## src/rtl/crank_decoder.sv

```systemverilog
// crank_decoder: missing-tooth crank wheel decoder producing tooth strobe, index, period and sync/stall status.
// Define CRANK_DECODER_ERRCNT_EN to build the saturating sync-loss counter on sync_err_cnt.
module crank_decoder #(
  parameter int TEETH = 60,
  parameter int MISSING = 2,
  parameter int FILT = 4,
  parameter int PERIOD_W = 20
) (
  input  logic                clk,
  input  logic                reset,
  input  logic                vrin,
  output logic                tooth_strobe,
  output logic [5:0]          tooth_num,
  output logic [PERIOD_W-1:0] tooth_period,
  output logic                synced,
  output logic                stalled,
  output logic [7:0]          sync_err_cnt
);
  localparam int FW = $clog2(FILT) + 1;
  localparam logic [FW-1:0] FLIM = FW'(FILT - 1);
  localparam logic [5:0] LAST = 6'(TEETH - MISSING - 1);
  typedef enum logic [1:0] {IDLE, FIRST, HUNT, SYNCED} state_t;
  state_t state, state_d;
  logic s1, s2, filt, flip, edge_ev, sat, stall_ev, gap;
  logic [FW-1:0] fcnt;
  logic [PERIOD_W-1:0] per_cnt, new_period;
  logic [PERIOD_W+1:0] two_new, three_old;
  logic [5:0] num_d;
  assign flip = (s2 != filt) && (fcnt == FLIM);
  assign edge_ev = flip && s2;
  assign sat = &per_cnt;
  assign stall_ev = sat && !edge_ev;
  // Counter is cleared on the edge cycle, so the interval in cycles is the count plus one.
  assign new_period = sat ? per_cnt : per_cnt + 1'b1;
  assign two_new = {1'b0, new_period, 1'b0};
  assign three_old = {2'b00, tooth_period} + {1'b0, tooth_period, 1'b0};
  assign gap = (state == HUNT || state == SYNCED) && two_new > three_old;
  assign synced = state == SYNCED;
  always_ff @(posedge clk)
    if (reset) begin
      s1 <= 1'b0;
      s2 <= 1'b0;
      filt <= 1'b0;
      fcnt <= '0;
      per_cnt <= '0;
      tooth_period <= '0;
      stalled <= 1'b1;
      tooth_strobe <= 1'b0;
      state <= IDLE;
      tooth_num <= '0;
    end else begin
      s1 <= vrin;
      s2 <= s1;
      fcnt <= (s2 != filt && !flip) ? fcnt + 1'b1 : '0;
      if (flip) filt <= s2;
      per_cnt <= edge_ev ? '0 : sat ? per_cnt : per_cnt + 1'b1;
      tooth_period <= edge_ev ? new_period : stall_ev ? '0 : tooth_period;
      stalled <= edge_ev ? 1'b0 : stall_ev ? 1'b1 : stalled;
      tooth_strobe <= edge_ev;
      state <= state_d;
      tooth_num <= num_d;
    end
  always_comb begin
    state_d = state;
    num_d = tooth_num;
    if (stall_ev) begin
      state_d = IDLE;
      num_d = '0;
    end else if (edge_ev)
      case (state)
        IDLE: state_d = FIRST;
        FIRST: state_d = HUNT;
        HUNT: begin
          state_d = gap ? SYNCED : HUNT;
          num_d = '0;
        end
        default:
          if (gap == (tooth_num == LAST)) num_d = gap ? '0 : tooth_num + 6'd1;
          else begin
            state_d = HUNT;
            num_d = '0;
          end
      endcase
  end
`ifdef CRANK_DECODER_ERRCNT_EN
  logic err_inc;
  assign err_inc = state == SYNCED && (stall_ev || (edge_ev && gap != (tooth_num == LAST)));
  always_ff @(posedge clk)
    if (reset) sync_err_cnt <= '0;
    else if (err_inc && !(&sync_err_cnt)) sync_err_cnt <= sync_err_cnt + 8'd1;
`else
  assign sync_err_cnt = '0;
`endif
endmodule

```

## config.mk

```make
export PLATFORM = ihp-sg13g2
export DESIGN_NAME = crank_decoder
export DESIGN_NICKNAME = d
export VERILOG_FILES = /design/src/rtl/crank_decoder.sv
export SDC_FILE = /design/constraint.sdc
export NUM_CORES = 1
export LEC_CHECK = 0
export ABC_AREA = 1
export BUFFER_PORTS_ARGS = -buffer_cell sg13g2_buf_2
export CAP_MARGIN = 20
export CORE_ASPECT_RATIO = 0.5
export CORE_MARGIN = 20
export CORE_UTILIZATION = 40
export CTS_CLUSTER_SIZE = 8
export DETAILED_ROUTE_END_ITERATION = 8
export SYNTH_ARGS = -nofsm -noshare
export SYNTH_HDL_FRONTEND = slang
export SYNTH_SLANG_ARGS = --single-unit
```

## constraint.sdc

```tcl
create_clock -name clk -period 3.5 [get_ports clk]
set_input_delay 0.175 -clock clk [delete_from_list [all_inputs] [get_ports clk]]
set_output_delay 0.175 -clock clk [all_outputs]
set_load 0.03 [all_outputs]
```

## Word-level counts from Yosys, hierarchy flattened

Index checks and enable logic that the tools add are counted.

- Bits in registers: 56
- Input bits: 3
- Output and inout port bits: 37
- Logic and storage cells: 53

- Mux-type cells: 11
- Add/sub/neg operators: 4
- $lt $le $gt $ge: 1
- Eq/ne operators: 8
- Reduce and logical (&&, ||, !) cells: 17
- Bitwise logic cells: 2

Operator list:

| cell | count |
|---|---|
| $mux W20 | 3 |
| $add A20 B21 Y22 | 1 |
| $gt A21 B22 Y1 | 1 |
| $add A20 B1 Y20 const B | 1 |
| $reduce_and A20 Y1 | 1 |
| $mux W6 | 2 |
| $pmux W6 S2 | 1 |
| $reduce_or A2 Y1 | 4 |
| $add A6 B1 Y6 const B | 1 |
| $eq A6 B6 Y1 const B | 1 |
| $pmux W2 S3 | 1 |
| $logic_and A1 B1 Y1 | 5 |
| $eq A2 B2 Y1 const B | 2 |
| $ne A4 B2 Y1 const B | 1 |
| $reduce_and A2 Y1 | 2 |
| $add A3 B1 Y3 const B | 1 |
| $eq A3 B2 Y1 const B | 1 |
| $mux W1 | 3 |
| $eq A2 B1 Y1 const B | 1 |
| $logic_not A1 Y1 | 2 |
| $logic_not A2 Y1 | 1 |
| $mux W2 | 1 |
| $not A1 Y1 | 2 |
| $reduce_bool A2 Y1 | 1 |
| other kinds (3) | 3 |

## Depth between registers and ports, before layout

Gate-level depths: netlist of run 1.

- Word-level depth: 7
- Mapped depth: 32
- Depth with buffers taken out: 31

## Least setup slack after synthesis of run 1

Ideal clock, no wire load.

- Kind: register to register
- Start: reg per_cnt[0]
- End: reg state[0]
- Setup time: 0.123 ns
- Required time: 3.377 ns
- Period minus slack after synthesis: 2.583 ns
- Buffers on the path: 1
- Stages on the path, launching flop included: 27
- Arrival: 2.460 ns
- Slack: 0.917 ns
- Path through: dfrbpq_1 -> buf_8 -> nand3_1 -> nor3_2 -> nand4_1 -> nor3_2 -> nand4_1 -> nor3_2 -> nand4_1 -> nor3_2 -> nor3_2 -> nor3_2 -> nand3_1 -> nor2_1 -> nand2_1 -> nand2_1 -> nand2_1 -> nand2_1 -> nand2_2 -> nand2_2 -> nand2_2 -> nand2_2 -> nand2_2 -> nand2_1 -> nand2_1 -> nand2_1 -> a21oi_1

- Word-level cells in the longest chain between the ends: 7
- Elaborated cells on any way between the ends: 12
- Classes of those cells: add/sub (1); order compare (1); eq/ne (2); mux (3); reduce/logical (5)

Ends and longest elaborated chain:

| item | RTL line | text |
|---|---|---|
| start, declared | 26 | `logic [PERIOD_W-1:0] per_cnt, new_period;` |
| start signal, assigned | 56 | `per_cnt <= edge_ev ? '0 : sat ? per_cnt : per_cnt + 1'b1;` |
| $add A20 B1 Y20 or $reduce_and A20 Y1 (tied branches) | 34, 31 |  |
| $mux W20 | - |  |
| $gt A21 B22 Y1 | 37 | `assign gap = (state == HUNT \|\| state == SYNCED) && two_new > three_old;` |
| $logic_and A1 B1 Y1 | 37 |  |
| $eq A1 B1 Y1 | 78 | `if (gap == (tooth_num == LAST)) num_d = gap ? '0 : tooth_num + 6'd1;` |
| $ne A4 B2 Y1 (no line) | - |  |
| $reduce_and A2 Y1 (no line) | - |  |
| end signal, assigned | 60 | `state <= state_d;` |
| end, declared | 23 | `state_t state, state_d;` |

Several ways; a longest one is shown, not always the timed one.
A chain may end at the register's enable or synchronous reset.

## Final worst setup path of run 1

- Start: reg per_cnt[0]
- End: reg tooth_num[5]

- Word-level cells in the longest chain between the ends: 7
- Elaborated cells on any way between the ends: 11
- Classes of those cells: add/sub (1); order compare (1); eq/ne (1); mux (4); reduce/logical (4)

Ends and longest elaborated chain:

| item | RTL line | text |
|---|---|---|
| $add A20 B1 Y20 or $reduce_and A20 Y1 (tied branches) | 34, 31 |  |
| $mux W20 | - |  |
| $gt A21 B22 Y1 | 37 |  |
| $logic_and A1 B1 Y1 | 37 |  |
| $mux W6 or $eq A1 B1 Y1 (tied branches) | 78 |  |
| $mux W6 | 78 |  |
| $pmux W6 S2 | 70 | `case (state)` |
| end signal, assigned | 61 | `tooth_num <= num_d;` |
| end, declared | 13 | `output logic [5:0] tooth_num,` |

Several ways; a longest one is shown, not always the timed one.

==> results.py, run 1 <==
metrics = {
    "outcome": {
        "outcome": "finished, final reports clean",
    },
    "floorplanning": {
        "die_w_um": 226,
        "io_pins": 40,
        "rows": 23,
        "initial_core_util_pct": 43.0,
        "taps": 0,
        "die_y_um": 133,
        "dieArea_um2": 30100,
        "core_area_um2": 16200,
    },
    "global_route": {
        "grt_pass1_wl_um": 19400,
        "grt_max_degree": 9,
        "overflow": 0,
        "grt_pass1_vias": 3289,
        "track_usage_pct": 5.49,
        "antenna_found_initial": 0,
    },
    "worst_setup_path": {
        "required_ns": 3.55,
        "start_kind": "flop",
        "end_kind": "flop",
        "crit_type": "reg -> reg",
        "worst-path-max-fanout": 8,
        "cp.arrival_ns": 3.26,
    },
    "drt": {
        "routedWlPerCell_um": 19.5,
        "route.vias.total": 3198,
        "first_pass_iters": 4,
        "postRouteAntennaNets": 0,
        "drc": 0,
        "via_per_inst": 5.22,
        "drt-initial-drc-count": 136,
        "drt-total-wl_um": 12000,
    },
    "yosys": {
        "syn_avg_cell_area_um2": 13.0,
        "synthTopCellsByArea": "dfrbpq_1 40%, nand2_1 13%, xnor2_1 6.7%",
        "ys_seq_area_share_pct": 39.5,
        "synth_compound_area_share_pct": 10.6,
        "synth_cell_types": 29,
        "synth_xor_area_share_pct": 10.5,
        "synth-seq-cells": 56,
        "netlist_top_cells_count": "120 x nand2_1, 60 x nor2_1, 56 x dfrbpq_1",
        "synth_warnings": 1,
        "netlist_instances": 533,
        "yosys.area_share.simple_pct": 31.1,
        "synth_top_cell_by_area": "dfrbpq_1",
        "synth_mux_area_share_pct": 0,
        "syn_area_um2": 6940,
        "synth_top_area_share_pct": 39.5,
        "synth.most_common_cell": "nand2_1",
        "synth_comb_area_leader": "simple AND/OR/NAND/NOR gates",
        "synth_ff_type": "dfrbpq_1",
    },
    "timing": {
        "fin_skew_ns": 0.00374,
        "hold_ws_ns": 0.148,
        "hold_viol": 0,
        "slew_headroom_pct": 84.5,
        "tns_ns": 0,
        "drv_slew": 0,
        "setup_viol": 0,
        "layout_min_cycle_time_ns": 3.21,
        "fin_crit_sh_pct": 91.7,
        "drv_fanout": 0,
        "worst_pin_slew_ns": 0.388,
        "rsz0062_at_grt": "false",
        "fmax_mhz": 312,
    },
    "worst_hold_path": {
        "hold_path.class": "in -> reg",
    },
    "pwr": {
        "vdd_drop_max_v": 0.00194,
        "power_leakage_uw": 0.549,
        "pwr_density_cell_nw_per_um2": 164,
    },
    "clock_tree": {
        "cts_inserted_buffers": 9,
        "postCtsSetupBuffers": 0,
        "cts_hold_buf": 0,
        "postCtsResizedCells": 0,
        "clockBufferDepth": 2,
        "clkSinkCount": 56,
        "clkTransAtPathRegs_ns": 0.03,
        "htreeDepth": 3,
        "insertion_delay_ns": 0.18,
        "clock-root-buffer": "buf_8",
        "cts_tree": "done",
    },
    "placement": {
        "dp.cells": 604,
        "place.gp.congestion": 0.483,
        "hpwl_um": 9640,
        "io_buffers": 31,
    },
    "layout": {
        "drive_gt1_share_pct": 8.97,
        "area_delta_synth_final_pct": 10.7,
        "diodes": 0,
        "stdcell_count": 613,
        "fin_nets": 618,
    },
    "flow_run": {
        "maxCapViolCount": 0,
    },
}
state kept, by name, indices dropped and copies added (netlist names):
signal	count
fcnt	3
filt	1
per_cnt	20
s1	1
s2	1
stalled	1
state	2
tooth_num	6
tooth_period	20
tooth_strobe	1
per-stage QoR:
stage	cell area (um2)	setup slack, ns	utilization [%]	total power (uW)
floorplan	7390	0.917	-	919
global placement	7480	0.358	46.3	925
detailed placement	7480	0.321	46.3	925
CTS	7690	0.312	47.6	1270
global route	7690	0.00270	47.6	1300
finish	7690	0.291	47.6	1260
where the power goes:
part / internal, uW / switching (uW) / total (uW)
registers: 868 / 1.91 / 870
logic: 12.1 / 34.9 / 47.1
clock network: 189 / 157 / 347
per-layer routing:
metal   part of all wire (%)  routed length (um)  GRT usage [%]  vias up
Metal5                  0.56                  67              0        -
Metal4                  0.53                  63              0        2
Metal1                     -                   -              -     1828
Metal2                    52                6240           12.6     1357
Metal3                    47                5600           9.66       11
layout make-up:
type | instances | area, um2
Clock buffer | 9 | 212
Fill cell | 1015 | 8460
Tie cell | 64 | 464
Multi-Input combinational cell | 392 | 3620
Sequential cell | 56 | 2740
Inverter | 43 | 234
Timing Repair Buffer | 49 | 412
worst paths after layout:
check	start	cells after the start	endpoint	slack, ns
max	per_cnt[0]	24	tooth_num[5]	0.29
min	vrin	2	s1	0.15
max reg2reg	per_cnt[0]	24	tooth_num[5]	0.29
min reg2reg	s1	1	s2	0.26
worst max-delay path, cell delays in order, from the launching register on:
cell	delay, ns
dfrbpq_1	0.24
nand2_1	0.09
nor3_1	0.17
nand4_1	0.23
nor3_2	0.14
nand4_1	0.23
nor3_2	0.15
nand3_1	0.12
nor3_1	0.10
nand3_1	0.13
buf_1	0.18
buf_1	0.17
nand2_1	0.12
nor2_1	0.08
nor3_2	0.10
nand3_1	0.12
nor3_2	0.11
a21oi_1	0.09
nand2_2	0.05
nand2_2	0.05
nand2_2	0.03
nand2_2	0.06
nand2_2	0.06
nand3_1	0.17
a21oi_1	0.10
cells in the final DEF (no fill, tap or decap), drive strengths merged, types with 2 or more instances in the layout:
| cell | synthesis | layout |
|---|---|---|
| dfrbpq | 56 | 56 |
| a22oi | 7 | 7 |
| nor2b | 8 | 8 |
| xnor2 | 32 | 32 |
| nor3 | 15 | 15 |
| nand4 | 6 | 6 |
| nor2 | 60 | 60 |
| nand2b | 15 | 15 |
| o21ai | 24 | 24 |
| buf | 40 | 58 |
| inv | 43 | 43 |
| nand3 | 28 | 28 |
| tiehi | 1 | 56 |
| nand2 | 125 | 125 |
| a21oi | 46 | 46 |
| xor2 | 18 | 18 |
| tielo | 1 | 8 |
| and2 | 2 | 2 |
cell families after synthesis:
family / Yosys count
and+or+nand+nor: 263
buffers and inverters: 83
AOI/OAI and AO/OA: 79
DFF: 56
xor gates and xnor gates: 50
other: 2
(Power assumes the default switching activity.)
==> inputs of run 2 (changes only) <==
--- a/config.mk
+++ b/config.mk
@@ -13,6 +13,8 @@
 export CORE_UTILIZATION = 40
 export CTS_CLUSTER_SIZE = 8
 export DETAILED_ROUTE_END_ITERATION = 8
+export GPL_ROUTABILITY_DRIVEN = 0
+export SLEW_MARGIN = 20
 export SYNTH_ARGS = -nofsm -noshare
 export SYNTH_HDL_FRONTEND = slang
 export SYNTH_SLANG_ARGS = --single-unit
==> constraint.sdc (replaced) <==
create_clock -name clk -period 2.7 [get_ports clk]
set_input_delay 0.135 -clock clk [delete_from_list [all_inputs] [get_ports clk]]
set_output_delay 0.135 -clock clk [all_outputs]
set_load 0.03 [all_outputs]
==> results.py, run 2 (synthesized netlist as in run 1, its figures left out) <==
metrics = {
    "outcome": {
        "outcome": "finished, violations left",
        "violations": "setup timing",
    },
    "layout": {
        "diodes": 0,
        "most-common-layout-cells": "110 x nand2_1, 76 x buf_1, 56 x nor2_1, 56 x tiehi, 54 x dfrbpq_1",
        "area_delta_synth_final_pct": 20.5,
        "fin_nets": 686,
        "drive_gt1_share_pct": 13.2,
        "final_common_cell": "nand2_1",
        "top_regs": "per_cnt: 20 flops, tooth_period: 20 flops, tooth_num: 6 flops",
        "utilization_pct": 51.8,
        "stdcell_count": 681,
        "finalInstanceArea_um2": 8370,
    },
    "timing": {
        "rsz0062_at_grt": "true",
        "setup_ws_ns": -0.0658,
        "drv_slew": 0,
        "worst_pin_slew_ns": 0.332,
        "fin_crit_sh_pct": 102,
        "drv_fanout": 0,
        "slew_headroom_pct": 86.8,
        "layout_min_cycle_time_ns": 2.77,
        "setup_viol": 7,
        "fin_skew_ns": 0.00473,
        "fmax_mhz": 362,
        "hold_viol": 0,
    },
    "global_route": {
        "track_usage_pct": 5.81,
        "grt_pass1_vias": 3573,
        "grt_max_degree": 9,
        "antenna_found_initial": 0,
        "overflow": 0,
        "grt_pass1_wl_um": 20700,
    },
    "drt": {
        "routedWlPerCell_um": 18.7,
        "drt-total-wl_um": 12700,
        "drt-initial-drc-count": 88,
        "wl_metal3_um": 5760,
        "postRouteAntennaNets": 0,
        "wirelength_metal2_um": 6810,
        "drc": 0,
        "first_pass_iters": 4,
        "via_per_inst": 5.15,
        "route.vias.total": 3505,
        "wl_metal4_um": 176,
    },
    "floorplanning": {
        "die_w_um": 226,
        "taps": 0,
        "io_pins": 40,
        "rows": 23,
        "die_y_um": 133,
        "core_area_um2": 16200,
        "dieArea_um2": 30100,
        "initial_core_util_pct": 43.0,
    },
    "clock_tree": {
        "cts_inserted_buffers": 9,
        "clkTransAtPathRegs_ns": 0.03,
        "cts_tree": "done",
        "cts_hold_buf": 0,
        "insertion_delay_ns": 0.18,
        "htreeDepth": 3,
        "clock-root-buffer": "buf_8",
        "clkSinkCount": 56,
        "clockBufferDepth": 2,
    },
    "worst_setup_path": {
        "start_kind": "flop",
        "cp-startpoint": "per_cnt[1]",
        "required_ns": 2.76,
        "cp.arrival_ns": 2.82,
        "end_kind": "flop",
        "crit_type": "reg -> reg",
        "worst-path-max-fanout": 4,
        "r2r-start": "per_cnt[1]",
        "cpPeakStageDelay_ns": 0.19,
        "rrSetupSlack_ns": -0.07,
        "crit_path_frequent_cell": "nand2_2",
        "cpMaxStageDelayCell": "dfrbpq_2",
    },
    "pwr": {
        "power_leakage_uw": 0.516,
        "vdd_drop_max_v": 0.00768,
        "fin_total_pwr_uw": 1640,
        "pwr_density_cell_nw_per_um2": 196,
    },
    "placement": {
        "placed_cell_area_um2": 7680,
        "hpwl_um": 9730,
        "dp.cells": 630,
        "io_buffers": 31,
    },
    "worst_hold_path": {
        "hold_path.class": "in -> reg",
        "min_from": "vrin",
    },
    "flow_run": {
        "maxCapViolCount": 0,
    },
}
## run 2: cell count changes in the layout (fill, tap and decap cells not counted), sizes merged
cell,before,now
buf,58,126
## run 2: final timing paths
path / end / cells past startpoint
worst min-delay path: s1 / 2
worst max register to register: tooth_num[2] / 29
worst max-delay path: tooth_num[2] / 29
worst min register to register: s2 / 1
## run 2: layer usage
layer	global-route usage [%]	vias to the layer above	part of all wire (%)
Metal1	-	1965	-
Metal2	13.4	1510	53
Metal3	10.0	30	45
Metal4	0.208	0	1.4
Metal5	0	-	0
## run 2: where the power goes
| group | switching (uW) | internal, uW |
|---|---|---|
| Combinational | 48.0 | 19.6 |
| Clock | 201 | 245 |
| Sequential | 1.73 | 1130 |
## run 2: cell type report
| type | count | area, um2 |
|---|---|---|
| multi-input combinational | 392 | 3720 |
| clock buffer | 9 | 212 |
| tie | 64 | 464 |
| inverter | 43 | 238 |
| sequential | 56 | 2750 |
| fill | 977 | 7780 |
| timing repair buffer | 117 | 989 |
## run 2: repair_timing
item / in CTS / in global routing
pin swaps: 16 / 28
endpoints found under the setup margin: 7 / 7
endpoints found under the hold margin: 0 / 0
setup buffers: 37 / 8
resized for setup: 15 / 20
## run 2: stage by stage
step	TNS (ns)	worst slack (ns)	hold WS, ns
final	-0.293	-0.0658	0.108
after floorplan	0	0.117	0.225
after CTS	-0.322	-0.0624	0.0932
after global routing	-1.68	-0.261	0.0891
after global placement	-0.00426	-0.00207	0.249
after detailed placement	-0.817	-0.163	0.250
## run 2: critical path, delay by kind of cell (launching register included)
kind                   cells  cell delay, ns
AOI/OAI and AO/OA          2            0.22
buffers and inverters      4            0.34
and+or+nand+nor           23            1.88
DFF                        1            0.19
==> inputs of run 3 (changes only) <==
==> constraint.sdc (replaced) <==
create_clock -name clk -period 3.26 [get_ports clk]
set_input_delay 0.163 -clock clk [delete_from_list [all_inputs] [get_ports clk]]
set_output_delay 0.163 -clock clk [all_outputs]
set_load 0.03 [all_outputs]
==> results.py, run 3 (synthesized netlist as in run 1, its figures left out) <==
metrics = {
    "floorplanning": {
        "rows": 23,
        "dieArea_um2": 30100,
        "taps": 0,
        "io_pins": 40,
        "die_w_um": 226,
        "die_y_um": 133,
        "initial_core_util_pct": 43.0,
        "core_area_um2": 16200,
    },
    "layout": {
        "num-fill-cells": 1021,
        "final_common_cell": "nand2_1",
        "drive_gt1_share_pct": 10.4,
        "top_regs": "per_cnt: 20 flops, tooth_period: 20 flops, tooth_num: 6 flops",
        "fin_nets": 632,
        "diodes": 0,
        "finalInstanceArea_um2": 7830,
        "area_delta_synth_final_pct": 12.8,
        "most-common-layout-cells": "118 x nand2_1, 60 x nor2_1, 56 x tiehi",
    },
    "worst_setup_path": {
        "r2r_end": "tooth_num[1]",
        "start_kind": "flop",
        "worstRegToRegCells": 26,
        "end_kind": "flop",
        "cp.arrival_ns": 3.09,
        "r2r-start": "per_cnt[1]",
        "rrSetupSlack_ns": 0.22,
        "required_ns": 3.31,
        "worst-path-max-fanout": 6,
        "crit_type": "reg -> reg",
    },
    "drt": {
        "route.vias.total": 3264,
        "drt-initial-drc-count": 79,
        "postRouteAntennaNets": 0,
        "first_pass_iters": 4,
        "wl_metal3_um": 5510,
        "via_per_inst": 5.21,
        "routedWlPerCell_um": 19.1,
        "drt-total-wl_um": 11900,
        "wl_metal4_um": 73,
        "drc": 0,
        "wirelength_metal2_um": 6360,
    },
    "timing": {
        "fin_crit_sh_pct": 93.2,
        "fmax_mhz": 329,
        "worst_pin_slew_ns": 0.382,
        "setup_ws_ns": 0.223,
        "hold_viol": 0,
        "fin_skew_ns": 0.00230,
        "layout_min_cycle_time_ns": 3.04,
        "slew_headroom_pct": 84.8,
        "drv_slew": 0,
        "drv_fanout": 0,
        "setup_viol": 0,
    },
    "clock_tree": {
        "clock-root-buffer": "buf_8",
        "cts_inserted_buffers": 9,
        "clkSinkCount": 56,
        "cts_tree": "done",
        "htreeDepth": 3,
        "clkTransAtPathRegs_ns": 0.03,
        "insertion_delay_ns": 0.18,
        "clockBufferDepth": 2,
    },
    "worst_hold_path": {
        "hold_path_end": "s1",
        "hold_path.class": "in -> reg",
        "min_from": "vrin",
        "hold-path-cell-count": 2,
    },
    "global_route": {
        "grt_pass1_wl_um": 19600,
        "grt_max_degree": 9,
        "grt_pass1_vias": 3397,
        "track_usage_pct": 5.43,
        "overflow": 0,
        "antenna_found_initial": 0,
    },
    "pwr": {
        "pwr_density_cell_nw_per_um2": 173,
        "switching_share_pct": 15.1,
        "vdd_drop_max_v": 0.00258,
        "pwr-share-clk_pct": 27.1,
        "p_int_uw": 1150,
        "power_leakage_uw": 0.540,
        "p_switching_uw": 204,
        "share_comb_of_total_power_pct": 3.8,
        "power_frac_seq_pct": 69.1,
    },
    "placement": {
        "io_buffers": 31,
        "place_ws_ns": -0.00114,
        "placed_cell_area_um2": 7490,
        "hpwl_um": 9450,
    },
    "flow_run": {
        "maxCapViolCount": 0,
    },
    "outcome": {
        "outcome": "finished, final reports clean",
    },
}
-- run 3: cell types whose count changed in the layout (fill, tap and decap cells not counted), moves of 3 or more --
| cell | previous run | this run |
|---|---|---|
| a21oi_1 | 42 | 46 |
| a21oi_2 | 4 | 0 |
| buf_1 | 76 | 28 |
| buf_8 | 12 | 9 |
| nand2_1 | 110 | 118 |
| nand2_2 | 15 | 7 |
| nor2_1 | 56 | 60 |
| nor2_2 | 4 | 0 |
-- run 3: critical path, stage by stage (launching register included) --
cell and delay [ns]:
dfrbpq_2 0.20, nand2_2 0.07, nor3_2 0.12, nand4_1 0.23, nor3_2 0.15, nand4_1 0.22, nor3_2 0.15, nand3_1 0.13
nor3_2 0.09, nand3_1 0.17, buf_4 0.14, buf_2 0.10, nand2_1 0.06, nor2_1 0.06, nor3_2 0.08, nand3_1 0.11
buf_1 0.10, nor3_2 0.10, a21oi_1 0.09, nand2_2 0.06, nand2_2 0.05, nand2_2 0.03, nand2_2 0.06, nand2_2 0.06
nand3_1 0.11, buf_4 0.11, a21oi_1 0.07
-- run 3: power by group through the flow --
stage / registers (uW) / logic, uW / clock network, uW
final: 935 / 51.9 / 367
after global routing: 934 / 59.3 / 406
after CTS: 934 / 50.0 / 384
after detailed placement: 944 / 50.1 / 0
after global placement: 944 / 49.4 / 0
after floorplan: 943 / 43.8 / 0
-- run 3: worst max path at each step --
stage | startpoint | endpoint | depth (start not counted)
floorplan | per_cnt[0] | state[0] | 26
global placement | per_cnt[0] | tooth_num[4] | 24
detailed placement | per_cnt[0] | tooth_num[1] | 24
CTS | per_cnt[0] | tooth_num[1] | 24
global route | per_cnt[1] | tooth_num[1] | 29
finish | per_cnt[1] | tooth_num[1] | 26
-- run 3: what timing repair did --
action / CTS / global route
pin swaps: 1 / 9
gates resized for setup: 0 / 7
setup endpoints to repair: 4 / 7
setup buffers: 2 / 12
hold buffers: 0 / 0
-- run 3: through the flow --
stage | instances | power [uW] | utilization [%] | TNS, ns | hold WS, ns
floorplan | 595 | 987 | - | 0 | 0.244
global placement | 605 | 993 | 46.4 | 0 | 0.248
detailed placement | 605 | 994 | 46.4 | -0.00114 | 0.249
CTS | 616 | 1370 | 47.8 | 0 | 0.117
global route | 627 | 1400 | 48.5 | -0.300 | 0.116
finish | 627 | 1350 | 48.5 | 0 | 0.137
-- run 3: area by class of cell --
| type | count | area (um2) | share of cell area [%] |
|---|---|---|---|
| Multi-Input combinational cell | 392 | 3640 | 46.5 |
| Inverter | 43 | 234 | 2.99 |
| Timing Repair Buffer | 63 | 532 | 6.79 |
| Sequential cell | 56 | 2750 | 35.1 |
| Clock buffer | 9 | 212 | 2.71 |
| Tie cell | 64 | 464 | 5.93 |
-- run 3: metal layers --
metal | vias up | GRT usage [%] | share of wire, %
Metal2 | 1389 | 12.7 | 53
Metal3 | 16 | 9.35 | 46
Metal5 | - | 0 | 0.017
Metal1 | 1857 | - | -
Metal4 | 2 | 0 | 0.61
